The PDK used here is IHP SG13G2 with a modified .lib file: the timing, capacitance and power values were changed, while the .lef, .gds and wire RC files are unchanged. All results below are for the modified .lib, and differ from what the original PDK gives.

==> src/rtl/seq_divider.sv <==
// Sequential restoring divider with RV32M DIV/DIVU/REM/REMU semantics.
// One quotient bit per clock; divide-by-zero and signed overflow resolve in one cycle.
module seq_divider #(
  parameter int unsigned WIDTH = 32
) (
  input  logic             clk,
  input  logic             rst,
  input  logic             start,
  input  logic             is_signed,
  input  logic [WIDTH-1:0] dividend,
  input  logic [WIDTH-1:0] divisor,
  output logic             busy,
  output logic             done,
  output logic [WIDTH-1:0] quotient,
  output logic [WIDTH-1:0] remainder
);

  localparam int unsigned CntW = $clog2(WIDTH);
  localparam logic [CntW-1:0] LastCnt = CntW'(WIDTH - 1);
  localparam logic [WIDTH-1:0] MinNeg = {1'b1, {(WIDTH-1){1'b0}}};

  typedef enum logic [1:0] {StIdle, StBusy, StDone} state_e;

  state_e          state_q, state_d;
  logic [CntW-1:0] cnt_q, cnt_d;
  logic [WIDTH-1:0] prem_q, prem_d;
  logic [WIDTH-1:0] dvd_q, dvd_d;
  logic [WIDTH-1:0] dvs_q, dvs_d;
  logic [WIDTH-1:0] quo_q, quo_d;
  logic [WIDTH-1:0] rem_q, rem_d;
  logic            q_neg_q, q_neg_d;
  logic            r_neg_q, r_neg_d;

  logic             dvd_neg, dvs_neg;
  logic [WIDTH-1:0] dvd_abs, dvs_abs;
  logic [WIDTH:0]   shifted, diff;
  logic             step_bit;
  logic [WIDTH-1:0] step_rem, q_raw;

  // dvd_q doubles as the quotient register: dividend bits shift out as quotient bits shift in.
  always_comb begin
    dvd_neg  = is_signed & dividend[WIDTH-1];
    dvs_neg  = is_signed & divisor[WIDTH-1];
    dvd_abs  = dvd_neg ? -dividend : dividend;
    dvs_abs  = dvs_neg ? -divisor : divisor;
    shifted  = {prem_q, dvd_q[WIDTH-1]};
    diff     = shifted - {1'b0, dvs_q};
    step_bit = ~diff[WIDTH];
    step_rem = step_bit ? diff[WIDTH-1:0] : shifted[WIDTH-1:0];
    q_raw    = {dvd_q[WIDTH-2:0], step_bit};
  end

  always_comb begin
    state_d = state_q;
    cnt_d   = cnt_q;
    prem_d  = prem_q;
    dvd_d   = dvd_q;
    dvs_d   = dvs_q;
    quo_d   = quo_q;
    rem_d   = rem_q;
    q_neg_d = q_neg_q;
    r_neg_d = r_neg_q;
    unique case (state_q)
      StIdle: begin
        if (start) begin
          if (divisor == '0) begin
            quo_d   = '1;
            rem_d   = dividend;
            state_d = StDone;
          end else if (is_signed && dividend == MinNeg && divisor == '1) begin
            quo_d   = dividend;
            rem_d   = '0;
            state_d = StDone;
          end else begin
            dvd_d   = dvd_abs;
            dvs_d   = dvs_abs;
            q_neg_d = dvd_neg ^ dvs_neg;
            r_neg_d = dvd_neg;
            prem_d  = '0;
            cnt_d   = '0;
            state_d = StBusy;
          end
        end
      end
      StBusy: begin
        prem_d = step_rem;
        dvd_d  = q_raw;
        cnt_d  = cnt_q + 1'b1;
        if (cnt_q == LastCnt) begin
          quo_d   = q_neg_q ? -q_raw : q_raw;
          rem_d   = r_neg_q ? -step_rem : step_rem;
          state_d = StDone;
        end
      end
      StDone:  state_d = StIdle;
      default: state_d = StIdle;
    endcase
  end

  always_ff @(posedge clk or negedge rst) begin
    if (!rst) begin
      state_q <= StIdle;
      cnt_q   <= '0;
      prem_q  <= '0;
      dvd_q   <= '0;
      dvs_q   <= '0;
      quo_q   <= '0;
      rem_q   <= '0;
      q_neg_q <= 1'b0;
      r_neg_q <= 1'b0;
    end else begin
      state_q <= state_d;
      cnt_q   <= cnt_d;
      prem_q  <= prem_d;
      dvd_q   <= dvd_d;
      dvs_q   <= dvs_d;
      quo_q   <= quo_d;
      rem_q   <= rem_d;
      q_neg_q <= q_neg_d;
      r_neg_q <= r_neg_d;
    end
  end

  assign busy      = (state_q == StBusy);
  assign done      = (state_q == StDone);
  assign quotient  = quo_q;
  assign remainder = rem_q;

endmodule

==> config.mk <==
export PLATFORM = ihp-sg13g2
export DESIGN_NAME = seq_divider
export DESIGN_NICKNAME = d
export VERILOG_FILES = /design/src/rtl/seq_divider.sv
export SDC_FILE = /design/constraint.sdc
export NUM_CORES = 1
export LEC_CHECK = 0
export ABC_AREA = 0
export BUFFER_PORTS_ARGS = -buffer_cell sg13g2_buf_2
export CORE_MARGIN = 22
export CORE_UTILIZATION = 35
export CTS_CLUSTER_DIAMETER = 60
export DETAILED_ROUTE_END_ITERATION = 10
export LIB_FILES = /design/modified/sg13g2_stdcell_typ_1p20V_25C.lib
export SYNTH_ARGS = -nofsm -noshare
export SYNTH_HDL_FRONTEND = slang
export SYNTH_SLANG_ARGS = --single-unit
==> constraint.sdc <==
create_clock -name clk -period 3.7 [get_ports clk]
set_input_delay 0 -clock clk [delete_from_list [all_inputs] [get_ports clk]]
set_output_delay 0 -clock clk [all_outputs]
set_load 0.02 [all_outputs]
==> ihp-sg13g2_excerpts/config.mk <==
# From ihp-sg13g2/config.mk (excerpt)
# A value set with ?= is a default, which the design's own settings replace.
export DONT_USE_CELLS += \
sg13g2_lgcp_1 \
sg13g2_sighold \
sg13g2_slgcp_1 \
sg13g2_dfrbp_2
export MIN_ROUTING_LAYER    ?= Metal2
export MAX_ROUTING_LAYER    ?= Metal5
==> ihp-sg13g2_excerpts/tech.lef <==
# From ihp-sg13g2/lef/sg13g2_tech.lef (excerpt)
LAYER Metal2
  TYPE ROUTING ;
  DIRECTION VERTICAL ;
  PITCH 0.48 ;
  WIDTH 0.20 ;
END Metal2
LAYER Metal3
  TYPE ROUTING ;
  DIRECTION HORIZONTAL ;
  PITCH 0.42 ;
  WIDTH 0.20 ;
END Metal3
LAYER Metal4
  TYPE ROUTING ;
  DIRECTION VERTICAL ;
  PITCH 0.48 ;
  WIDTH 0.20 ;
END Metal4
LAYER Metal5
  TYPE ROUTING ;
  DIRECTION HORIZONTAL ;
  PITCH 0.42 ;
  WIDTH 0.20 ;
END Metal5
# From ihp-sg13g2/lef/sg13g2_stdcell.lef (excerpt)
SITE CoreSite
  CLASS CORE ;
  SIZE 0.48 BY 3.78 ;
END CoreSite
==> ihp-sg13g2_excerpts/setRC.tcl <==
# From ihp-sg13g2/setRC.tcl (excerpt)
# kohm/um and pF/um, for estimates until the routed wires are extracted.
set_layer_rc -layer Metal2 -resistance 2.53519E-03 -capacitance 1.69121E-04
set_layer_rc -layer Metal3 -resistance 1.54329E-03 -capacitance 1.82832E-04
set_layer_rc -layer Metal4 -resistance 6.31424E-04 -capacitance 1.66454E-04
set_layer_rc -layer Metal5 -resistance 6.84051E-04 -capacitance 8.57431E-05
set_wire_rc -signal -resistance 2.07259E-03 -capacitance 1.73072E-04
set_wire_rc -clock -resistance 2.48603E-03 -capacitance 1.44812E-04
==> ihp-sg13g2_excerpts/modified/cells.lib <==
/* modified .lib: these are not the original PDK's values */
/* An excerpt, not the whole library; the values are the modified ones that the flow read. It holds,
   for a selection of cell families, the type with the most total area after synthesis of the first
   run. Some cells of the worst setup path after synthesis of the first run are included. Some of
   that path's arcs have their delay table, with only the index points near the path's slews and
   loads. Where several tables fit an arc's edges, the slowest sets its delay; tables that set no
   delay on this path are left out. Further tables are examples, with their first few index points
   only. Other cells, attributes and tables are omitted. */
/* /design/modified/sg13g2_stdcell_typ_1p20V_25C.lib (modified) */
library (sg13g2_stdcell_typ_1p20V_25C) {
  delay_model : table_lookup;
  capacitive_load_unit (1,pf);
  leakage_power_unit : "1pW";
  time_unit : "1ns";
  voltage_unit : "1V";
  nom_voltage : 1.2;
  power_lut_template (POWER_7x7ds1) {
    variable_1 : input_transition_time;
    variable_2 : total_output_net_capacitance;
  }
  lu_table_template (TIMING_DELAY_7x7ds1) {
    variable_1 : input_net_transition;
    variable_2 : total_output_net_capacitance;
  }
  power_lut_template (passive_POWER_7x1ds1) {
    variable_1 : input_transition_time;
  }
  cell (sg13g2_a21oi_1) {
    area : 9.072;
    cell_leakage_power : 113.332;
    pin (Y) {
      direction : "output";
      function : "!((A1*A2)+B1)";
      max_capacitance : 0.3;
      internal_power () {
        related_pin : "B1";
        rise_power (POWER_7x7ds1) {
          index_1 ("0.0186, 0.0966");
          index_2 ("0.001, 0.0234, 0.039");
          values ( \
            "0.00171973, 0.00206285, 0.0020312", \
            "0.00167415, 0.00187201, 0.00190884" \
          );
        }
      }
    }
    pin (A1) {
      direction : "input";
      capacitance : 0.00280295;
    }
    pin (A2) {
      direction : "input";
      capacitance : 0.00283603;
    }
    pin (B1) {
      direction : "input";
      capacitance : 0.00267681;
    }
  }
  cell (sg13g2_a221oi_1) {
    area : 14.5152;
    pin (Y) {
      direction : "output";
      function : "!((A1*A2)+(B1*B2)+C1)";
      max_capacitance : 0.3;
      timing () {
        related_pin : "A2";
        timing_sense : negative_unate;
        timing_type : combinational;
        when : "(A1 * B1 * !B2 * !C1)";
        cell_rise (TIMING_DELAY_7x7ds1) {
          index_1 ("0.0186, 0.0966, 0.174");
          index_2 ("0.001, 0.0234, 0.039");
          values ( \
            "0.1032, 0.276903, 0.396293", \
            "0.129533, 0.304329, 0.423899", \
            "0.147421, 0.324703, 0.444464" \
          );
        }
      }
    }
    pin (A1) {
      direction : "input";
      capacitance : 0.00275889;
    }
    pin (A2) {
      direction : "input";
      capacitance : 0.0027923;
    }
    pin (B1) {
      direction : "input";
      capacitance : 0.00271981;
    }
    pin (B2) {
      direction : "input";
      capacitance : 0.00280915;
    }
    pin (C1) {
      direction : "input";
      capacitance : 0.00265599;
    }
  }
  cell (sg13g2_and2_1) {
    area : 9.072;
    cell_leakage_power : 119.721;
    pin (X) {
      direction : "output";
      function : "(A*B)";
      max_capacitance : 0.3;
    }
    pin (A) {
      direction : "input";
      capacitance : 0.0020849;
    }
    pin (B) {
      direction : "input";
      capacitance : 0.00207962;
    }
  }
  cell (sg13g2_and4_1) {
    area : 14.5152;
    pin (X) {
      direction : "output";
      function : "(A*B*C*D)";
      max_capacitance : 0.3;
      timing () {
        related_pin : "B";
        timing_sense : positive_unate;
        timing_type : combinational;
        cell_rise (TIMING_DELAY_7x7ds1) {
          index_1 ("0.0186, 0.0966, 0.174");
          index_2 ("0.001, 0.0234");
          values ( \
            "0.195202, 0.322519", \
            "0.24028, 0.368034", \
            "0.276257, 0.406246" \
          );
        }
      }
    }
    pin (A) {
      direction : "input";
      capacitance : 0.00194321;
    }
    pin (B) {
      direction : "input";
      capacitance : 0.00204655;
    }
    pin (C) {
      direction : "input";
      capacitance : 0.00204278;
    }
    pin (D) {
      direction : "input";
      capacitance : 0.0020493;
    }
  }
  cell (sg13g2_buf_1) {
    area : 7.2576;
    cell_leakage_power : 89.3568;
    pin (X) {
      direction : "output";
      function : "A";
      max_capacitance : 0.3;
    }
    pin (A) {
      direction : "input";
      capacitance : 0.00162964;
    }
  }
  cell (sg13g2_buf_4) {
    area : 14.5152;
    pin (X) {
      direction : "output";
      function : "A";
      max_capacitance : 1.2;
      timing () {
        related_pin : "A";
        timing_sense : positive_unate;
        timing_type : combinational;
        cell_fall (TIMING_DELAY_7x7ds1) {
          index_1 ("0.0186, 0.0966, 0.174");
          index_2 ("0.001, 0.0936");
          values ( \
            "0.092418, 0.187436", \
            "0.147771, 0.244281", \
            "0.184297, 0.283895" \
          );
        }
      }
    }
    pin (A) {
      direction : "input";
      capacitance : 0.00266555;
    }
  }
  cell (sg13g2_dfrbpq_1) {
    area : 48.9888;
    cell_leakage_power : 464.57;
    pin (Q) {
      direction : "output";
      function : "IQ";
      max_capacitance : 0.3;
      timing () {
        related_pin : "CLK";
        timing_sense : non_unate;
        timing_type : rising_edge;
        cell_fall (TIMING_DELAY_7x7ds1) {
          index_1 ("0.0186, 0.0966");
          index_2 ("0.001, 0.0234");
          values ( \
            "0.236056, 0.319951", \
            "0.293598, 0.377685" \
          );
        }
      }
    }
    pin (CLK) {
      direction : "input";
      capacitance : 0.00224344;
      internal_power () {
        rise_power (passive_POWER_7x1ds1) {
          index_1 ("0.0186, 0.0966, 0.174");
          values ( \
            "0.00751182, 0.00724914, 0.00726709" \
          );
        }
      }
    }
    pin (D) {
      direction : "input";
      capacitance : 0.00114989;
    }
    pin (RESET_B) {
      direction : "input";
      capacitance : 0.00412019;
    }
    ff (IQ,IQN) {
      clear : "RESET_B'";
      clocked_on : "CLK";
      next_state : "D";
    }
  }
  cell (sg13g2_inv_1) {
    area : 5.4432;
    cell_leakage_power : 59.853;
    pin (Y) {
      direction : "output";
      function : "!(A)";
      max_capacitance : 0.3;
      timing () {
        related_pin : "A";
        timing_sense : negative_unate;
        timing_type : combinational;
        cell_rise (TIMING_DELAY_7x7ds1) {
          index_1 ("0.0186, 0.0966");
          index_2 ("0.001, 0.0234");
          values ( \
            "0.0318753, 0.13159", \
            "0.0617418, 0.197437" \
          );
        }
      }
    }
    pin (A) {
      direction : "input";
      capacitance : 0.00226529;
    }
  }
  cell (sg13g2_mux2_1) {
    area : 18.144;
    cell_leakage_power : 172.437;
    pin (X) {
      direction : "output";
      function : "(!S*A0)+(S*A1)";
      max_capacitance : 0.3;
      timing () {
        related_pin : "A0";
        timing_sense : positive_unate;
        timing_type : combinational;
        cell_rise (TIMING_DELAY_7x7ds1) {
          index_1 ("0.0186, 0.0966");
          index_2 ("0.001, 0.0234, 0.039");
          values ( \
            "0.0754296, 0.142855, 0.185236", \
            "0.109336, 0.177079, 0.219553" \
          );
        }
      }
    }
    pin (A0) {
      direction : "input";
      capacitance : 0.00297519;
    }
    pin (A1) {
      direction : "input";
      capacitance : 0.00308653;
    }
    pin (S) {
      direction : "input";
      capacitance : 0.00540383;
    }
  }
  cell (sg13g2_nand2_1) {
    area : 7.2576;
    cell_leakage_power : 101.557;
    pin (Y) {
      direction : "output";
      function : "!(A*B)";
      max_capacitance : 0.3;
    }
    pin (A) {
      direction : "input";
      capacitance : 0.00222217;
    }
    pin (B) {
      direction : "input";
      capacitance : 0.00229315;
    }
  }
  cell (sg13g2_nand4_1) {
    area : 10.8864;
    pin (Y) {
      direction : "output";
      function : "!(A*B*C*D)";
      max_capacitance : 0.3;
      timing () {
        related_pin : "C";
        timing_sense : negative_unate;
        timing_type : combinational;
        cell_fall (TIMING_DELAY_7x7ds1) {
          index_1 ("0.0186, 0.0966, 0.174, 0.3294");
          index_2 ("0.001, 0.0234");
          values ( \
            "0.0712707, 0.231403", \
            "0.094356, 0.258392", \
            "0.110487, 0.281853", \
            "0.134313, 0.323992" \
          );
        }
      }
    }
    pin (A) {
      direction : "input";
      capacitance : 0.00221069;
    }
    pin (B) {
      direction : "input";
      capacitance : 0.00231796;
    }
    pin (C) {
      direction : "input";
      capacitance : 0.00233238;
    }
    pin (D) {
      direction : "input";
      capacitance : 0.00230949;
    }
  }
  cell (sg13g2_nor2_1) {
    area : 7.2576;
    cell_leakage_power : 87.0697;
    pin (Y) {
      direction : "output";
      function : "!(A+B)";
      max_capacitance : 0.3;
    }
    pin (A) {
      direction : "input";
      capacitance : 0.00328393;
    }
    pin (B) {
      direction : "input";
      capacitance : 0.00315258;
    }
  }
  cell (sg13g2_nor2b_2) {
    area : 12.7008;
    pin (Y) {
      direction : "output";
      function : "!(A+!B_N)";
      max_capacitance : 0.6;
      timing () {
        related_pin : "B_N";
        timing_sense : positive_unate;
        timing_type : combinational;
        cell_fall (TIMING_DELAY_7x7ds1) {
          index_1 ("0.0186, 0.0966");
          index_2 ("0.001, 0.0468, 0.078");
          values ( \
            "0.081958, 0.151839, 0.19411", \
            "0.125003, 0.196112, 0.238462" \
          );
        }
      }
    }
    pin (A) {
      direction : "input";
      capacitance : 0.00612538;
    }
    pin (B_N) {
      direction : "input";
      capacitance : 0.00289491;
    }
  }
  cell (sg13g2_o21ai_1) {
    area : 9.072;
    cell_leakage_power : 92.4472;
    pin (Y) {
      direction : "output";
      function : "!((A1+A2)*B1)";
      max_capacitance : 0.3;
      timing () {
        related_pin : "B1";
        timing_sense : negative_unate;
        timing_type : combinational;
        when : "(!A1 * A2)";
        cell_rise (TIMING_DELAY_7x7ds1) {
          index_1 ("0.0186, 0.0966");
          index_2 ("0.001, 0.0234, 0.039");
          values ( \
            "0.032502, 0.12879, 0.193627", \
            "0.0619901, 0.182597, 0.248844" \
          );
        }
      }
      internal_power () {
        related_pin : "B1";
        rise_power (POWER_7x7ds1) {
          index_1 ("0.0186, 0.0966");
          index_2 ("0.001, 0.0234, 0.039");
          values ( \
            "0.000914854, 0.00119228, 0.00118816", \
            "0.000832005, 0.00106478, 0.00108583" \
          );
        }
      }
    }
    pin (A1) {
      direction : "input";
      capacitance : 0.00330412;
    }
    pin (A2) {
      direction : "input";
      capacitance : 0.00327379;
    }
    pin (B1) {
      direction : "input";
      capacitance : 0.00314544;
    }
  }
  cell (sg13g2_or2_1) {
    area : 9.072;
    cell_leakage_power : 126.385;
    pin (X) {
      direction : "output";
      function : "(A+B)";
      max_capacitance : 0.3;
    }
    pin (A) {
      direction : "input";
      capacitance : 0.0021725;
    }
    pin (B) {
      direction : "input";
      capacitance : 0.00202147;
    }
  }
  cell (sg13g2_or3_1) {
    area : 12.7008;
    pin (X) {
      direction : "output";
      function : "(A+B+C)";
      max_capacitance : 0.3;
      timing () {
        related_pin : "A";
        timing_sense : positive_unate;
        timing_type : combinational;
        cell_fall (TIMING_DELAY_7x7ds1) {
          index_1 ("0.0186, 0.0966");
          index_2 ("0.001, 0.0234");
          values ( \
            "0.206096, 0.322259", \
            "0.247958, 0.364362" \
          );
        }
      }
    }
    pin (A) {
      direction : "input";
      capacitance : 0.00228292;
    }
    pin (B) {
      direction : "input";
      capacitance : 0.00222431;
    }
    pin (C) {
      direction : "input";
      capacitance : 0.00211471;
    }
  }
  cell (sg13g2_xnor2_1) {
    area : 14.5152;
    cell_leakage_power : 223.982;
    pin (Y) {
      direction : "output";
      function : "!(A^B)";
      max_capacitance : 0.3;
      timing () {
        related_pin : "A";
        timing_sense : non_unate;
        timing_type : combinational;
        cell_rise (TIMING_DELAY_7x7ds1) {
          index_1 ("0.0186, 0.0966");
          index_2 ("0.001, 0.0234, 0.039");
          values ( \
            "0.0582038, 0.199464, 0.295691", \
            "0.0876734, 0.233884, 0.330501" \
          );
        }
      }
    }
    pin (A) {
      direction : "input";
      capacitance : 0.00573423;
    }
    pin (B) {
      direction : "input";
      capacitance : 0.00519008;
    }
  }
}
The following results are with the modified .lib, not the original.
Word level (Yosys, flattened, before mapping)
Cells that the tools add are included.
{"block": "classes", "eq_ne": 10, "reduce_logical": 9, "bitwise": 6, "muxes": 32, "n_addsub": 6}
{"operator": "2-to-1 mux 32 bit", "count": 19}
{"operator": "case mux 32 bit (2 select lines)", "count": 4}
{"operator": "negation 32 bit", "count": 4}
{"operator": "equality test 32 bit, second input constant", "count": 2}
{"operator": "subtractor 33 x 32 -> 33 bit", "count": 1}
{"operator": "zero test 32 bit", "count": 1}
{"operator": "2-to-1 mux 5 bit", "count": 3}
{"operator": "AND reduction 4 bit", "count": 3}
{"operator": "case mux 5 bit (2 select lines)", "count": 1}
{"operator": "2-to-1 mux 2 bit", "count": 4}
{"operator": "!= test 2 bit, second input constant", "count": 3}
{"operator": "adder 5 x 1 -> 5 bit, second input constant", "count": 1}
{"operator": "equality test 5 bit, second input constant", "count": 1}
{"operator": "case mux 2 bit (2 select lines)", "count": 1}
{"operator": "!= test 3 bit, second input constant", "count": 1}
{"operator": "inverter 1 bit", "count": 3}
{"operator": "AND 1 bit", "count": 2}
{"operator": "equality test 2 x 1 -> 1 bit, second input constant", "count": 1}
{"operator": "equality test 2 bit, second input constant", "count": 1}
{"operator": "logical AND 1 bit", "count": 2}
{"operator": "zero test 2 bit", "count": 1}
{"operator": "!= test 2 x 1 -> 1 bit, second input constant", "count": 1}
{"operator": "AND reduction 2 bit", "count": 1}
{"operator": "nonzero test 2 bit", "count": 1}
{"operator": "XOR 1 bit", "count": 1}
{"block": "totals", "out_inout_bits": 66, "in_bits": 68, "reg_bits": 169}

Longest topological paths before layout
Gate-level depths: netlist of the first run.
{"block": "depth", "word_depth": 7, "mapped_depth": 24, "mapped_depth_nobuf": 14}

Worst setup path before layout of the first run
Ideal clock, no wire load.
{"block": "synth_path", "kind": "flip-flop to flip-flop", "startpoint": "register dvs_q[6]", "endpoint": "register rem_q[24], in the netlist remainder[24]", "setup_slack_ns": 0.250, "t_arrival_ns": 3.259, "stages_incl_launch_ff": 22, "setup_time_ns": 0.191, "cell_sequence": "dfrbpq_1 buf_4 nor2b_2 or4_1 buf_4 nor4_1 a22oi_1 buf_4 o21ai_1 buf_4 a22oi_1 buf_4 or3_1 buf_4 or4_1 and3_1 a221oi_1 nand4_1 buf_4 nor2_2 or2_1 and4_1"}
{"block": "synth_via", "elab_chain_cells": 6}
{"element": "start, declared", "line": "28", "text": "logic [WIDTH-1:0] dvs_q, dvs_d;"}
{"element": "start signal, assigned", "line": "116", "text": "dvs_q <= dvs_d;"}
{"element": "subtractor 33 x 32 -> 33 bit (*)", "line": "47", "text": "diff = shifted - {1'b0, dvs_q};"}
{"element": "2-to-1 mux 32 bit (*)", "line": "49", "text": "step_rem = step_bit ? diff[WIDTH-1:0] : shifted[WIDTH-1:0];"}
{"element": "negation 32 bit", "line": "91", "text": "rem_d = r_neg_q ? -step_rem : step_rem;"}
{"element": "2-to-1 mux 32 bit (*)", "line": "91"}
{"element": "2-to-1 mux 32 bit (*)", "line": "89", "text": "if (cnt_q == LastCnt) begin"}
{"element": "case mux 32 bit (2 select lines) (*)", "line": "63", "text": "unique case (state_q)"}
{"element": "end signal, assigned", "line": "118", "text": "rem_q <= rem_d;"}
{"element": "end, declared", "line": "30", "text": "logic [WIDTH-1:0] rem_q, rem_d;"}
Every way passes the cells marked *; elsewhere a longest branch is shown, timed or not. The select of a mux whose other input is x is not followed.
A chain may end at the register's enable or synchronous reset.

Worst setup path in the final report of the first run
{"block": "layout_path", "startpoint": "register prem_q[5]", "endpoint": "register rem_q[20], in the netlist remainder[20]"}
{"block": "layout_via", "elab_chain_cells": 6}
{"element": "start, declared", "line": "26", "text": "logic [WIDTH-1:0] prem_q, prem_d;"}
{"element": "start signal, assigned", "line": "114", "text": "prem_q <= prem_d;"}
{"element": "subtractor 33 x 32 -> 33 bit", "line": "47"}
{"element": "2-to-1 mux 32 bit (*)", "line": "49"}
{"element": "negation 32 bit", "line": "91"}
{"element": "2-to-1 mux 32 bit (*)", "line": "91"}
{"element": "2-to-1 mux 32 bit (*)", "line": "89"}
{"element": "case mux 32 bit (2 select lines) (*)", "line": "63"}
Marked as above.

Use of the excerpt's cells after synthesis of the first run
{"lib_cell": "dfrbpq_1", "count": 169, "area_um2": 8279.1}
{"lib_cell": "o21ai_1", "count": 212, "area_um2": 1923.3}
{"lib_cell": "a21oi_1", "count": 189, "area_um2": 1714.6}
{"lib_cell": "xnor2_1", "count": 108, "area_um2": 1567.6}
{"lib_cell": "buf_1", "count": 190, "area_um2": 1378.9}
{"lib_cell": "nor2_1", "count": 164, "area_um2": 1190.2}
{"lib_cell": "nand2_1", "count": 145, "area_um2": 1052.4}
{"lib_cell": "buf_4", "count": 40, "area_um2": 580.6}
{"lib_cell": "or2_1", "count": 39, "area_um2": 353.8}
{"lib_cell": "inv_1", "count": 64, "area_um2": 348.4}
{"lib_cell": "a221oi_1", "count": 20, "area_um2": 290.3}
{"lib_cell": "nand4_1", "count": 26, "area_um2": 283.0}
{"lib_cell": "mux2_1", "count": 15, "area_um2": 272.2}
{"lib_cell": "or3_1", "count": 21, "area_um2": 266.7}
{"lib_cell": "and2_1", "count": 23, "area_um2": 208.7}
{"lib_cell": "and4_1", "count": 8, "area_um2": 116.1}
{"lib_cell": "nor2b_2", "count": 3, "area_um2": 38.1}
{"lib_cell": "types not in the excerpt (21)", "count": 530, "area_um2": 6015.5}
{"lib_cell": "total", "count": 1966, "area_um2": 25879.5}

Worst setup path after synthesis of the first run, arc by arc
Ideal clock, no wire load.
{"block": "synth_launch", "kind": "flip-flop to flip-flop", "launch_clk_at_ns": 0.0000}
{"lib_cell": "dfrbpq_1", "arc": "CLK to Q", "edge_in_out": "rise to fall", "input_slew_ns": 0.0000, "fanout": 1, "load_cap_pF": 0.0026, "cell_delay_ns": 0.2282, "t_out_ns": 0.2282}
{"lib_cell": "buf_4", "arc": "A to X", "edge_in_out": "fall to fall", "input_slew_ns": 0.0290, "fanout": 6, "load_cap_pF": 0.0184, "cell_delay_ns": 0.1176, "t_out_ns": 0.3458}
{"lib_cell": "nor2b_2", "arc": "B_N to Y", "edge_in_out": "fall to fall", "input_slew_ns": 0.0434, "fanout": 4, "load_cap_pF": 0.0106, "cell_delay_ns": 0.1104, "t_out_ns": 0.4562}
{"lib_cell": "or4_1", "arc": "B to X", "edge_in_out": "fall to fall", "input_slew_ns": 0.0407, "fanout": 1, "load_cap_pF": 0.0026, "cell_delay_ns": 0.3020, "t_out_ns": 0.7583}
{"lib_cell": "buf_4", "arc": "A to X", "edge_in_out": "fall to fall", "input_slew_ns": 0.0631, "fanout": 5, "load_cap_pF": 0.0185, "cell_delay_ns": 0.1421, "t_out_ns": 0.9003}
{"lib_cell": "nor4_1", "arc": "D to Y", "edge_in_out": "fall to rise", "input_slew_ns": 0.0451, "fanout": 1, "load_cap_pF": 0.0029, "cell_delay_ns": 0.1194, "t_out_ns": 1.0197}
{"lib_cell": "a22oi_1", "arc": "B2 to Y", "edge_in_out": "rise to fall", "input_slew_ns": 0.1343, "fanout": 1, "load_cap_pF": 0.0026, "cell_delay_ns": 0.0654, "t_out_ns": 1.0852}
{"lib_cell": "buf_4", "arc": "A to X", "edge_in_out": "fall to fall", "input_slew_ns": 0.0563, "fanout": 7, "load_cap_pF": 0.0217, "cell_delay_ns": 0.1406, "t_out_ns": 1.2257}
{"lib_cell": "o21ai_1", "arc": "B1 to Y", "edge_in_out": "fall to rise", "input_slew_ns": 0.0482, "fanout": 1, "load_cap_pF": 0.0028, "cell_delay_ns": 0.0521, "t_out_ns": 1.2778}
{"lib_cell": "buf_4", "arc": "A to X", "edge_in_out": "rise to rise", "input_slew_ns": 0.0863, "fanout": 5, "load_cap_pF": 0.0121, "cell_delay_ns": 0.1720, "t_out_ns": 1.4498}
{"lib_cell": "a22oi_1", "arc": "A1 to Y", "edge_in_out": "rise to fall", "input_slew_ns": 0.0480, "fanout": 1, "load_cap_pF": 0.0026, "cell_delay_ns": 0.0550, "t_out_ns": 1.5049}
{"lib_cell": "buf_4", "arc": "A to X", "edge_in_out": "fall to fall", "input_slew_ns": 0.0406, "fanout": 4, "load_cap_pF": 0.0151, "cell_delay_ns": 0.1226, "t_out_ns": 1.6275}
{"lib_cell": "or3_1", "arc": "A to X", "edge_in_out": "fall to fall", "input_slew_ns": 0.0405, "fanout": 1, "load_cap_pF": 0.0026, "cell_delay_ns": 0.2259, "t_out_ns": 1.8534}
{"lib_cell": "buf_4", "arc": "A to X", "edge_in_out": "fall to fall", "input_slew_ns": 0.0518, "fanout": 4, "load_cap_pF": 0.0133, "cell_delay_ns": 0.1286, "t_out_ns": 1.9821}
{"lib_cell": "or4_1", "arc": "C to X", "edge_in_out": "fall to fall", "input_slew_ns": 0.0391, "fanout": 1, "load_cap_pF": 0.0020, "cell_delay_ns": 0.2743, "t_out_ns": 2.2564}
{"lib_cell": "and3_1", "arc": "C to X", "edge_in_out": "fall to fall", "input_slew_ns": 0.0604, "fanout": 2, "load_cap_pF": 0.0053, "cell_delay_ns": 0.1548, "t_out_ns": 2.4111}
{"lib_cell": "a221oi_1", "arc": "A2 to Y", "edge_in_out": "fall to rise", "input_slew_ns": 0.0458, "fanout": 2, "load_cap_pF": 0.0048, "cell_delay_ns": 0.1420, "t_out_ns": 2.5531}
{"lib_cell": "nand4_1", "arc": "C to Y", "edge_in_out": "rise to fall", "input_slew_ns": 0.1133, "fanout": 1, "load_cap_pF": 0.0026, "cell_delay_ns": 0.1093, "t_out_ns": 2.6624}
{"lib_cell": "buf_4", "arc": "A to X", "edge_in_out": "fall to fall", "input_slew_ns": 0.0695, "fanout": 8, "load_cap_pF": 0.0329, "cell_delay_ns": 0.1616, "t_out_ns": 2.8240}
{"lib_cell": "nor2_2", "arc": "A to Y", "edge_in_out": "fall to rise", "input_slew_ns": 0.0606, "fanout": 4, "load_cap_pF": 0.0100, "cell_delay_ns": 0.0939, "t_out_ns": 2.9179}
{"lib_cell": "or2_1", "arc": "A to X", "edge_in_out": "rise to rise", "input_slew_ns": 0.0783, "fanout": 1, "load_cap_pF": 0.0021, "cell_delay_ns": 0.1364, "t_out_ns": 3.0543}
{"lib_cell": "and4_1", "arc": "B to X", "edge_in_out": "rise to rise", "input_slew_ns": 0.0337, "fanout": 1, "load_cap_pF": 0.0011, "cell_delay_ns": 0.2048, "t_out_ns": 3.2590}
{"block": "synth_capture", "t_arrival_ns": 3.2590, "t_required_ns": 3.5087, "setup_slack_ns": 0.2497}

The following results are with the modified .lib, not the original.
==> results, run 1 <==
- Buffers inserted during clock tree synthesis total 49.
- The synthesized netlist net count is 2034.
- The start point of the worst hold path is is_signed.
- The via count of the first global-routing pass came to 14200.
- For this design the top-level I/O count stands at 134.
- Setup violations remaining at the end of the flow were counted as 0.
- The worst-case clock buffer depth is 3.
- The worst register-to-register path begins at prem_q[5].
- The H-tree depth is 5.
- The count of different cell masters after synthesis is 38.
- The largest fanout on the critical path is 8.
- The run finished, with violations left.
- After clock tree synthesis, the clock-pin slew on the worst setup and hold paths is 40 ps.
- The cell count after synthesis is 1966.
- After global routing the overflow that remains totals 0.
- The finished layout holds around 2200 standard cells, fillers aside.
- The final reports fail on max-fanout violations.
- The average footprint of a synthesized cell is 13.2 um2.
- Overall power consumption after layout is estimated at about 11 mW.
- The share of the clock period used by the worst path after layout is 97.9%.
- The violation count after the first detailed-routing iteration is 923.
- STA classifies the critical path endpoint as a register.
- The leakage power is 3500 nW.
- The initial core utilization is a little over a third.
- The total area inside the core boundary comes to ~73000 um2.
- The critical register-to-register path endpoint is remainder[20].
- The worst-margin pin slew is 656 ps.
- After detailed routing, the average wire length per cell comes to between 20 and 30 um.
- The worst register-to-register path has a depth of 18.
- The start-to-end type of the worst setup path is reg2reg.
- For flop-to-flop paths, the worst setup slack is 80 ps.
- In this run the tightest slew margin relative to its limit is roughly three quarters.
- The max-fanout violation count is 1.
- The endpoint with the worst hold slack is dvs_q[31].
- After synthesis, flip-flops and latches occupy 32.0% of the total area.
- The worst hold path passes through 5 cells.
- The flow inserted 0 tap cells.
- Based on the critical path, the design can be clocked at up to 276 MHz.
- At the end of routability-driven placement, the weighted congestion stood at 0.513.
- The repair_antennas step left the layout with diodes totalling 0.
- The aggregate routed wire length is 63.8 mm.
- The number of antenna violations at the first check in global routing is 0.
- Entering global routing, the biggest net connects 17 pins.
- The flip-flop and latch count after synthesis is 169.
- The instance count after placement with tap cells included is 2057.
- The post-detailed-route DRC marker count is 0.
- The data arrival at the endpoint of the critical path is 3970 ps.
- The area of the die is 99800 um2.
- The global-route usage over all layers is between 8 and 9%.
- The time the worst path needs with I/O delays and setup is 3620 ps.
- In the final design database the tool counted roughly 2300 nets.
- The total of max-cap violations is 0.
- The worst hold path belongs to the class in2reg.
- The total count of hold-check failures in the final report is 0.
- Dividing total power by cell area gives a power density of 381 nW/um2.
- The number of search-and-repair iterations in the first detailed-routing pass is 4.
- VDD sags by at most 0.00702 V.
- In the final layout, the share of cells above drive strength 1 is 12.5%.
- STA classifies the critical path startpoint as a register.
- Setup repair after global routing could not meet its margin everywhere.
- Clock skew on the completed layout was measured at 23.5 ps.
- For the worst setup path, the data required time is 4050 ps.
- The number of max-slew violations in the final report is 0.
- The worst-case hold slack is 268 ps.
- The die is approximately 320 um wide.
- The total of fill cells in the finished design is 4607.
- The CTS tree is built.
- The cell chosen for the clock root is buf_8.
- At the later pin of the worst-skew pair, clock insertion delay measures 540 ps.
- The port buffer count is 133.
- Across all layers, the routed design uses between 10000 and 15000 vias.
- Summing all flip-flop and latch instances after layout gives 8300 um2.
- The combined area of the multi-input logic cells is 14100 um2.
- The combined area of all synthesized cells is approximately 26000 um2.
- For this run, the number of Yosys warnings is 1.
- The first global-routing pass estimated approximately 96 mm of wire.
- Dividing the detail-routed via count by the number of cells gives 6.45.
- The area growth from synthesis to layout is 13.2%.
- The total number of clock tree sinks is 169.
- Measured along the y axis, the die boundary spans between 300 and 400 um.
- The post-DP HPWL is 51.3 mm.
- The placement row count is approximately 70.
- The post-route antenna net violation count is 0.
==> worst max-delay path by stage <==
stage                                to  startpoint  slack [ps]
after floorplan           remainder[24]    dvs_q[6]         250
after global placement    remainder[31]  prem_q[24]         -10
after detailed placement  remainder[31]  prem_q[24]        -110
after CTS                 remainder[27]    dvs_q[6]           4
after global routing      remainder[20]   prem_q[3]         -90
final                     remainder[20]   prem_q[5]          80
==> state kept, by name (all words and copies together), names as in the netlist <==
register   count
state_q        2
dvs_q         32
quotient      32
r_neg_q        1
q_neg_q        1
cnt_q          5
prem_q        32
dvd_q         32
remainder     32
==> layout make-up <==
class	count	share of cell area (%)
clock buffers	49	5.13
clock inverters	9	0.167
inverters	67	1.31
multi-input cells	1400	48.2
flip-flops and latches	169	28.3
repair buffers	530	16.9
==> timing repair <==
item / CTS / global route
resized for setup: 4 / 57
pin swaps: 4 / 52
setup buffers: 2 / 34
hold endpoints to repair: 106 / 0
hold buffers: 75 / 0
endpoints found under the setup margin: 3 / 101
==> power by group <==
group,internal [mW],total (mW),switching (mW)
sequential,2.52,3.05,0.529
combinational,2.38,6.52,4.14
clock,1.05,1.59,0.544
==> cells in the mapped netlist <==
cell type / instances / share of area (%)
a21oi_2: 6 / 0.34
or3_1: 21 / 1.0
nand3b_1: 10 / 0.49
and2_1: 23 / 0.81
buf_4: 40 / 2.2
mux2_1: 15 / 1.1
a21oi_1: 189 / 6.6
buf_8: 20 / 1.8
nor3_2: 4 / 0.25
a22oi_1: 28 / 1.2
a221oi_1: 20 / 1.1
dfrbpq_1: 169 / 32
nor2b_2: 3 / 0.15
nor4_2: 6 / 0.50
or2_1: 39 / 1.4
and2_2: 1 / 0.042
xor2_1: 49 / 2.7
buf_2: 78 / 2.7
nor4_1: 32 / 1.3
o21ai_1: 212 / 7.4
nand2b_1: 50 / 1.8
inv_2: 2 / 0.056
and3_1: 13 / 0.64
nand3_1: 94 / 3.3
nand2_1: 145 / 4.1
nor2_2: 2 / 0.084
a21o_1: 37 / 1.8
nor2b_1: 34 / 1.2
nor3_1: 42 / 1.5
buf_1: 190 / 5.3
inv_8: 1 / 0.070
buf_16: 2 / 0.35
nor2_1: 164 / 4.6
nand4_1: 26 / 1.1
inv_1: 64 / 1.3
or4_1: 19 / 1.1
xnor2_1: 108 / 6.1
and4_1: 8 / 0.45
==> kinds of logic after synthesis <==
kind of cell,count (synthesis),synth area share [%]
simple gates,736,25.7
compound gates,492,18.5
buf+inv,397,14.0
flops,169,32.0
xor+xnor,157,8.81
mux,15,1.05
==> critical path, stage by stage, from the launching register on <==
cell and delay [ps]:
dfrbpq_2 320, buf_1 170, inv_1 90, a221oi_1 80, or4_1 270, a22oi_1 190, a21oi_2 100, or2_1 180
a221oi_1 280, buf_8 240, or3_1 140, and4_1 260, and3_2 280, buf_2 180, nand3_1 170, buf_1 170
mux2_1 130, nor4_1 160, a21oi_1 50
==> placed cells by master, fill, tap and decap left out, types with 8 or more instances in the layout <==
master / count
nand4_1: 26
xor2_1: 49
dfrbpq_1: 160
nor3_1: 39
nand2b_1: 49
and4_1: 8
nand2_1: 144
buf_8: 39
buf_1: 278
mux2_1: 15
nor4_2: 14
buf_2: 168
a21o_1: 37
xnor2_1: 108
nor2b_1: 34
or3_1: 21
o21ai_1: 212
dfrbpq_2: 9
nor4_1: 24
buf_16: 16
or4_1: 19
dlygate4sd3_1: 75
a221oi_1: 20
or2_1: 39
nand3_1: 94
a22oi_1: 28
inv_1: 71
nand3b_1: 10
and2_1: 23
nor2_1: 164
and3_1: 11
a21oi_1: 188
==> stage by stage <==
stage / instance area [um2] / util, % / setup slack [ps] / TNS, ps
6_report: 29300 / 40.2 / 78.2 / 0
3_5_place_dp: 26000 / 35.6 / -112 / -112
4_1_cts: 28800 / 39.5 / 4.26 / 0
5_1_grt: 29300 / 40.2 / -93.4 / -927
3_3_place_gp: 26000 / 35.6 / -12.3 / -12.3
2_1_floorplan: 25900 / - / 250 / 0
==> metal layers <==
layer	up-vias	wire length [um]	part of all wire, %	global-route usage [%]
Metal1	7186	-	-	-
Metal2	6642	30500	48	18.8
Metal3	502	29800	47	13.8
Metal4	16	3090	4.8	0.233
Metal5	-	449	0.70	0.193
Note: power is estimated with default switching activity, not from simulation.
==> run 2: changes to the inputs <==
ABC_AREA = 1   (was 0)
The following results are with the modified .lib, not the original.
==> run 2 against run 1 <==
Net effect:
- the flow finishes with violations (negative hold slack, max-fanout violations, negative setup slack)
- die area shrank 11%
- power shrank 9.0%
- critical path depth grew 20
- sequential power shrank 6%
- worst hold slack lost 270 ps
- sequential share of layout area is essentially flat
- clock skew shrank 15 ps
- sequential cell count is the same
- synthesized cell count shrank 13%
- first-iteration DRC count shrank 14%
- critical endpoint is now remainder[25]
==> results, run 2 <==
- The count of boundary I/O pins is 134 (unchanged).
- The synthesis warning total was 1 (unchanged).
- The average footprint of a synthesized cell came to 13.2 um2 (+0.35%).
- The peak supply drop is 0.0114 V (+62%).
- The wire length of the first global-routing pass was 84.2 mm (-12%).
- The post-route antenna net violation count is 0 (unchanged).
- The areal power density over the cells came to 348 nW/um2 (-8.8%).
- For hold timing, the worst endpoint is dvd_q[4].
- The width of the die is 297 um (-5.9%).
- The overall overflow remaining after global route is 0 (unchanged).
- The fraction of power spent switching nets is 42.8% (-3.9 points).
- The worst-case clock buffer depth is 3 (unchanged).
- The fraction of post-synthesis cell area in the top cell type by area was 36.8% (+4.9 points).
- The port buffer count is 133 (unchanged).
- In the synthesized netlist, the cells that appear most often are nand2_1 (285), inv_1 (212), nor2_1 (180).
- The tightest slew margin relative to the limit came to 80.6% (+6.7 points).
- The number of cells traversed by the worst hold path is 7 (+2).
- The synthesized netlist net count is 1769 (-13%).
- The largest net degree at the start of global routing is 17 (unchanged).
- The well-tap cell count came to 0 (unchanged).
- The post-layout worst setup margin was -448 ps (-526 ps).
- The layout net count is 2422 (+6.0%).
- The share of the clock period used by the worst path after layout is 112% (+14 points).
- The placer congestion estimate came to 0.532 (+3.7%).
- The worst register-to-register path begins at prem_q[0].
- Setup repair after global routing could not meet its margin everywhere.
- Ranked by total cell area, the synthesized netlist is headed by dfrbpq_1 (37%), nand2_1 (9.2%), o21ai_1 (6.2%), nor2_1 (5.8%), inv_1 (5.1%).
- The register-to-register path setup slack was -450 ps (-530 ps).
- The worst-margin pin slew is 487 ps (-168 ps).
- The leakage power came to 2750 nW (-21%).
- The type of element capturing the critical path is a register.
- The post-DP HPWL came to 44.8 mm (-13%).
- The number of antenna violations at the first check in global routing came to 0 (unchanged).
- The number of buffers created by CTS is 49 (unchanged).
- The flow ran to the end, but the final reports show violations.
- The H-tree depth is 5 (unchanged).
- The number of max-slew violations in the final report is 0 (unchanged).
- The sequential cell fraction of total power is 28.3% (+1.0 points).
- The total count of hold-check failures in the final report was 1 (+1).
- The per-cell routed wire length is 24.2 um (-16%).
- The worst-case hold slack is -0.162 ps (-269 ps).
- Leaving out fill and tap cells, the most frequent cell in the layout is buf_1.
- The flip-flop and latch count after synthesis is 169 (unchanged).
- The critical register-to-register path endpoint is remainder[25].
- The time the worst path needs with I/O delays and setup came to 4150 ps (+526 ps).
- The switching power summed over all nets was 4.35 mW (-17%).
- The total of fill cells in the finished design came to 3852 (-16%).
- The core occupancy in the finished layout is 46.3% (+6.1 points).
- The delay of the slowest cell on the worst path came to 300 ps (-20 ps).
- The via count of the first global-routing pass was 13000 (-8.5%).
- Among all stages on the critical path, the largest delay is contributed by dfrbpq_2.
- The tree is rooted in a buf_8.
- The worst slack at placement is -355 ps (-243 ps).
- The start point of the worst hold path is dividend[3].
- The total via count after detailed routing is 13300 (-7.2%).
- The sequential share of the synthesized area is 36.8% (+4.9 points).
- The placed cell area came to 24500 um2 (-5.7%).
- The area growth from synthesis to layout is 30.1%.
- The kind of path behind the tightest hold check is in2reg.
- The launching element type of the critical path is a register.
- The total of max-cap violations is 0 (unchanged).
- The CTS tree is built.
- The clock skew came to 8.10 ps (-15.4 ps).
- The critical path in this run is classified as reg2reg.
- The final number of setup-violating endpoints is 34 (+34).
- The post-detailed-route via-to-cell ratio is 5.64 (-13%).
- The source-to-sink clock delay at the later pin of the worst-skew pair came to 520 ps (-20 ps).
- The number of search-and-repair iterations in the first detailed-routing pass is 5 (+1).
- The required time of the critical path is 4040 ps (about the same).
- The post-detailed-route DRC marker count is 0 (unchanged).
- The relative contribution of the clock network to total power is 15.5% (+1.2 points).
- The top cell types in the final layout, fill and taps aside, are buf_1 (417), nand2_1 (265), inv_1 (208).
- The initial core utilization is 35.6% (+0.11 points).
- Among all flip-flop cells after synthesis, the most frequent one is dfrbpq_1.
- The floorplan die height is 297 um (-5.9%).
- The data arrival at the endpoint of the critical path came to 4490 ps (+520 ps).
- The count of cells along the worst register-to-register path is 38 (+20).
- The cell taking the most area after synthesis is dfrbpq_1.
- The share of final-layout standard cells stronger than drive strength 1 is 18.6% (+6.1 points).
- The final reports fail on negative hold slack, max-fanout violations, negative setup slack.
- The aggregate routed wire length was 57.0 mm (-11%).
- The max-fanout violation count is 1 (unchanged).
- The global-route usage over all layers came to 8.04% (-0.10 points).
- The combinational fraction of design power is 56.2% (-2.2 points).
- The largest fanout on the critical path is 3 (-5).
- The maximum frequency from static timing analysis was 241 MHz (-13%).
- The cell with the most instances on the worst path is buf_1.
- The placement row count is 66 (-7.0%).
- The area of the die came to 88400 um2 (-11%).
- The final non-filler cell area was 29200 um2 (-0.22%).
- The cell with the most instances after synthesis is nand2_1.
- The clock transition time at the flip-flop clock pins of the worst setup and hold paths was 40 ps (about the same).
- The violation count after the first detailed-routing iteration is 793 (-14%).
- The area inside the core boundary is 63100 um2 (-13%).
- The antenna cell count is 0 (unchanged).
- The cell count after synthesis was 1701 (-13%).
- The cell-internal power came to 5.82 mW (-2.3%).
- The count of different cell masters after synthesis is 40 (+5.3%).
- The total number of clock tree sinks is 169 (unchanged).
- The combined area of all synthesized cells was 22500 um2 (-13%).
[run 2: cell count changes after synthesis, sizes merged, moves of 40 or more]
cell and delta:
nor2 +40, xnor2 -72, a21oi -83, buf -243, o21ai -58, nand2 +168
inv +178
[run 2: power groups by stage]
| stage | Sequential [mW] | Clock, mW | Combinational (mW) |
|---|---|---|---|
| after floorplan | 2.95 | 0 | 3.46 |
| after global placement | 2.87 | 0 | 4.81 |
| after detailed placement | 2.89 | 0 | 4.92 |
| after CTS | 2.88 | 1.58 | 5.22 |
| after global routing | 2.95 | 1.66 | 6.36 |
| final | 2.88 | 1.57 | 5.72 |
[run 2: worst max-delay path: cells and delay by family, from the launching register on]
kind | cells | cell delay [ps]
flops | 1 | 300
simple gates | 14 | 1440
buf+inv | 19 | 1840
compound gates | 5 | 380
[run 2: cells by family after synthesis]
logic type / after synthesis / share of synthesized area [%]
flip-flops: 169 / 36.8
AO/OA/AOI/OAI: 375 / 16.8
buffers and inverters: 333 / 14.1
multiplexers: 5 / 0.428
AND/OR/NAND/NOR: 769 / 28.6
XOR/XNOR: 50 / 3.23
[run 2: how the worst max path moves through the flow]
stage | startpoint | to | slack [ps] | cells after the start
floorplan | divisor[0] | quotient[8] | 180 | 42
global placement | prem_q[0] | remainder[31] | -240 | 45
detailed placement | dividend[0] | remainder[20] | -360 | 43
CTS | prem_q[0] | remainder[31] | -230 | 47
global route | prem_q[0] | remainder[25] | -800 | 47
finish | prem_q[0] | remainder[25] | -450 | 38
[run 2: layer usage]
| metal | part of all wire (%) | routed length (um) | vias up | track usage, % |
|---|---|---|---|---|
| Metal2 | 48 | 27300 | 5926 | 18.3 |
| Metal1 | - | - | 6957 | - |
| Metal3 | 47 | 27000 | 428 | 14.1 |
| Metal4 | 4.8 | 2760 | 4 | 0.131 |
| Metal5 | 0.018 | 10 | - | 0 |
[run 2: through the flow]
stage               TNS [ps]  std cells  hold slack (ps)  power, mW
finish                 -9350       2361           -0.162       10.2
global route          -23790       2361             23.8       11.0
CTS                    -7590       2287             10.9       9.68
detailed placement    -39150       2086              315       7.81
global placement      -26650       2086              306       7.68
floorplan                  0       1701              146       6.40
[run 2: what timing repair did]
item / in CTS / in global routing
hold buffers: 80 / 1
setup buffers: 63 / 92
endpoints found under the hold margin: 97 / 1
gates resized for setup: 26 / 144
endpoints found under the setup margin: 27 / 169
pin swaps: 21 / 34
[run 2: final cells by class]
class / count / area (um2) / share of cell area [%]
clock buffer: 49 / 1500 / 5.15
inverter: 245 / 1520 / 5.19
clock inverter: 9 / 49.0 / 0.168
multi-input combinational: 1199 / 11300 / 38.8
timing repair buffer: 690 / 6540 / 22.4
sequential: 169 / 8290 / 28.3
==> run 3: changes to the inputs <==
CORE_ASPECT_RATIO = 0.6   (was unset)
clock period = 4.4 ns   (was 3.7 ns; I/O delays follow)
The following results are with the modified .lib, not the original.
==> run 3 against run 2 <==
Net effect:
- combinational power shrank 22%
- the flow finishes with violations (max-fanout violations)
- clock-buffer cell count is the same
- critical path depth grew 10
- critical endpoint is now remainder[26]
- critical path type unchanged
==> results, run 3 (same netlist as run 2, synthesis figures left out) <==
- The total of max-cap violations came to 0 (unchanged).
- The peak supply drop is 0.00642 V (-44%).
- The count of boundary I/O pins is 134 (unchanged).
- The delay of the slowest cell on the worst path was 300 ps (about the same).
- The worst-case clock buffer depth came to 3 (unchanged).
- The overall overflow remaining after global route is 0 (unchanged).
- The area of the die is 89200 um2 (+0.83%).
- The count of non-filler cells in the finished layout was 2120 (-10%).
- The clock skew is 12.7 ps (+4.58 ps).
- The post-detailed-route via-to-cell ratio is 5.88 (+4.2%).
- The number of buffers created by CTS is 49 (unchanged).
- The areal power density over the cells was 314 nW/um2 (-9.8%).
- The time the worst path needs with I/O delays and setup was 4360 ps (+212 ps).
- The largest fanout on the critical path came to 6 (+3).
- The final number of setup-violating endpoints is 0 (-100%).
- The initial core utilization is 35.7% (+0.052 points).
- The library cells used most frequently in the layout, excluding fill and tap cells, are nand2_1 (268), inv_1 (216), buf_1 (205).
- The port buffer count is 133 (unchanged).
- The well-tap cell count is 0 (unchanged).
- The worst setup path is launched from a register.
- The antenna cell count is 0 (unchanged).
- The combined area of the multi-input logic cells is 11200 um2 (-1.4%).
- The maximum frequency from static timing analysis was 229 MHz (-4.9%).
- The total number of clock tree sinks is 169 (unchanged).
- The share of the clock period used by the worst path after layout is 99.1% (-13 points).
- The sum of buffers and inverters on the critical path is 5 (-14).
- The total count of hold-check failures in the final report is 0 (-1).
- The total of fill cells in the finished design came to 3912 (+1.6%).
- The slowest stage of the critical path is the dfrbpq_2 cell.
- The max-fanout violation count was 1 (unchanged).
- The post-route antenna net violation count came to 0 (unchanged).
- The final reports fail on max-fanout violations.
- The clock transition time at the flip-flop clock pins of the worst setup and hold paths is 30 ps (about the same).
- The library cell used most frequently in the layout, excluding fill and tap cells, is nand2_1.
- The area used by sequential logic in the layout came to 8280 um2 (about the same).
- The total via count after detailed routing is 12500 (-6.5%).
- The setup TNS is 0 ps (+9350 ps).
- The global-route usage over all layers came to 8.08% (+0.049 points).
- The post-DP HPWL was 44.8 mm (about the same).
- Setup repair after global routing could not meet its margin everywhere.
- The number of antenna violations at the first check in global routing was 0 (unchanged).
- The number of search-and-repair iterations in the first detailed-routing pass is 4 (-1).
- The worst-margin pin slew is 520 ps (+32.9 ps).
- From synthesis to final layout, the design area changed by 23.0%.
- The family with the most delay on the worst path is simple AND/OR/NAND/NOR gates.
- The number of max-slew violations in the final report is 0 (unchanged).
- The flow ran to the end, but the final reports show violations.
- The worst-case hold slack was 55.4 ps (+55.6 ps).
- The H-tree depth is 5 (unchanged).
- The layout net count was 2181 (-10%).
- The cell with the most instances on the worst path is nand2_2.
- The critical path is of the reg2reg type.
- The data arrival at the endpoint of the critical path is 4610 ps (+120 ps).
- TritonCTS built the clock tree.
- The placer congestion estimate came to 0.501 (-5.8%).
- The source-to-sink clock delay at the later pin of the worst-skew pair was 430 ps (-90 ps).
- The worst hold path belongs to the class in2reg.
- The core occupancy in the finished layout is 43.9% (-2.4 points).
- The largest net degree at the start of global routing was 17 (unchanged).
- The per-cell routed wire length came to 26.3 um (+8.9%).
- The tightest slew margin relative to the limit came to 79.2% (-1.3 points).
- The placement row count is 51 (-23%).
- The via count of the first global-routing pass was 12800 (-1.2%).
- The type of element capturing the critical path is a register.
- The post-detailed-route DRC marker count is 0 (unchanged).
- The instance count after placement with tap cells included was 1942 (-6.9%).
- The floorplan die height is 240 um (-19%).
- The leakage power is 2870 nW (+4.2%).
- The width of the die is 371 um (+25%).
- The area inside the core boundary is 63000 um2 (-0.15%).
- The wire length of the first global-routing pass is 85.4 mm (+1.4%).
- The cell chosen for the clock root is buf_16.
- The aggregate routed wire length is 55.8 mm (-2.2%).
- The violation count after the first detailed-routing iteration came to 488 (-38%).
- The share of final-layout standard cells stronger than drive strength 1 is 17.7% (-0.95 points).
- The required time of the critical path is 4650 ps (+610 ps).
==> run 3: cell type report <==
cell class,instances,share of cell area [%]
clock inverter,9,0.177
clock buffer,49,8.04
timing repair buffer,449,16.0
sequential,169,30.0
multi-input combinational,1199,40.4
inverter,245,5.35
==> run 3: path summary, 6_finish.rpt <==
path	startpoint	end	slack, ps	cells past startpoint
setup / recovery	prem_q[0]	remainder[26]	40	48
hold reg to reg	remainder[12]	remainder[12]	410	2
min in group asynchronous	rst	cnt_q[1]	530	2
setup reg to reg	prem_q[0]	remainder[26]	40	48
max in group asynchronous	rst	remainder[14]	2450	6
hold / removal	divisor[30]	dvs_q[30]	60	3
==> run 3: stage by stage <==
stage | power [mW] | worst slack (ps) | area, um2
floorplan | 5.38 | 877 | 22500
global placement | 6.32 | 71.9 | 23400
detailed placement | 6.42 | 32.2 | 23400
CTS | 8.35 | 13.9 | 26900
global route | 9.39 | -414 | 27600
finish | 8.68 | 40.1 | 27600
==> run 3: worst reg2reg max path, delay by kind of cell (launching register included) <==
kind                   cells  stage delay [ps]
AO/OA/AOI/OAI              2               80
buffers and inverters      5              470
AND/OR/NAND/NOR           41             3330
flip-flops                 1              300
==> run 3: repair_timing <==
item,4_1_cts,5_1_grt
setup buffers,6,51
pin swaps,2,33
setup endpoints to repair,1,168
resized for setup,3,95
hold buffers,71,0
endpoints found under the hold margin,94,0
==> run 3: layer usage <==
layer / vias to the layer above / global-route usage, % / wire length [um]
Metal1: 6493 / - / -
Metal3: 285 / 13.7 / 25500
Metal5: - / 0 / 52
Metal2: 5670 / 19.0 / 28600
Metal4: 7 / 0.153 / 1710
==> run 3: power breakdown <==
part           switching [mW]  internal [mW]  total, mW
logic                    2.82           1.62       4.44
clock network           0.514           1.31       1.82
registers               0.286           2.13       2.41
total                    3.62           5.05       8.68
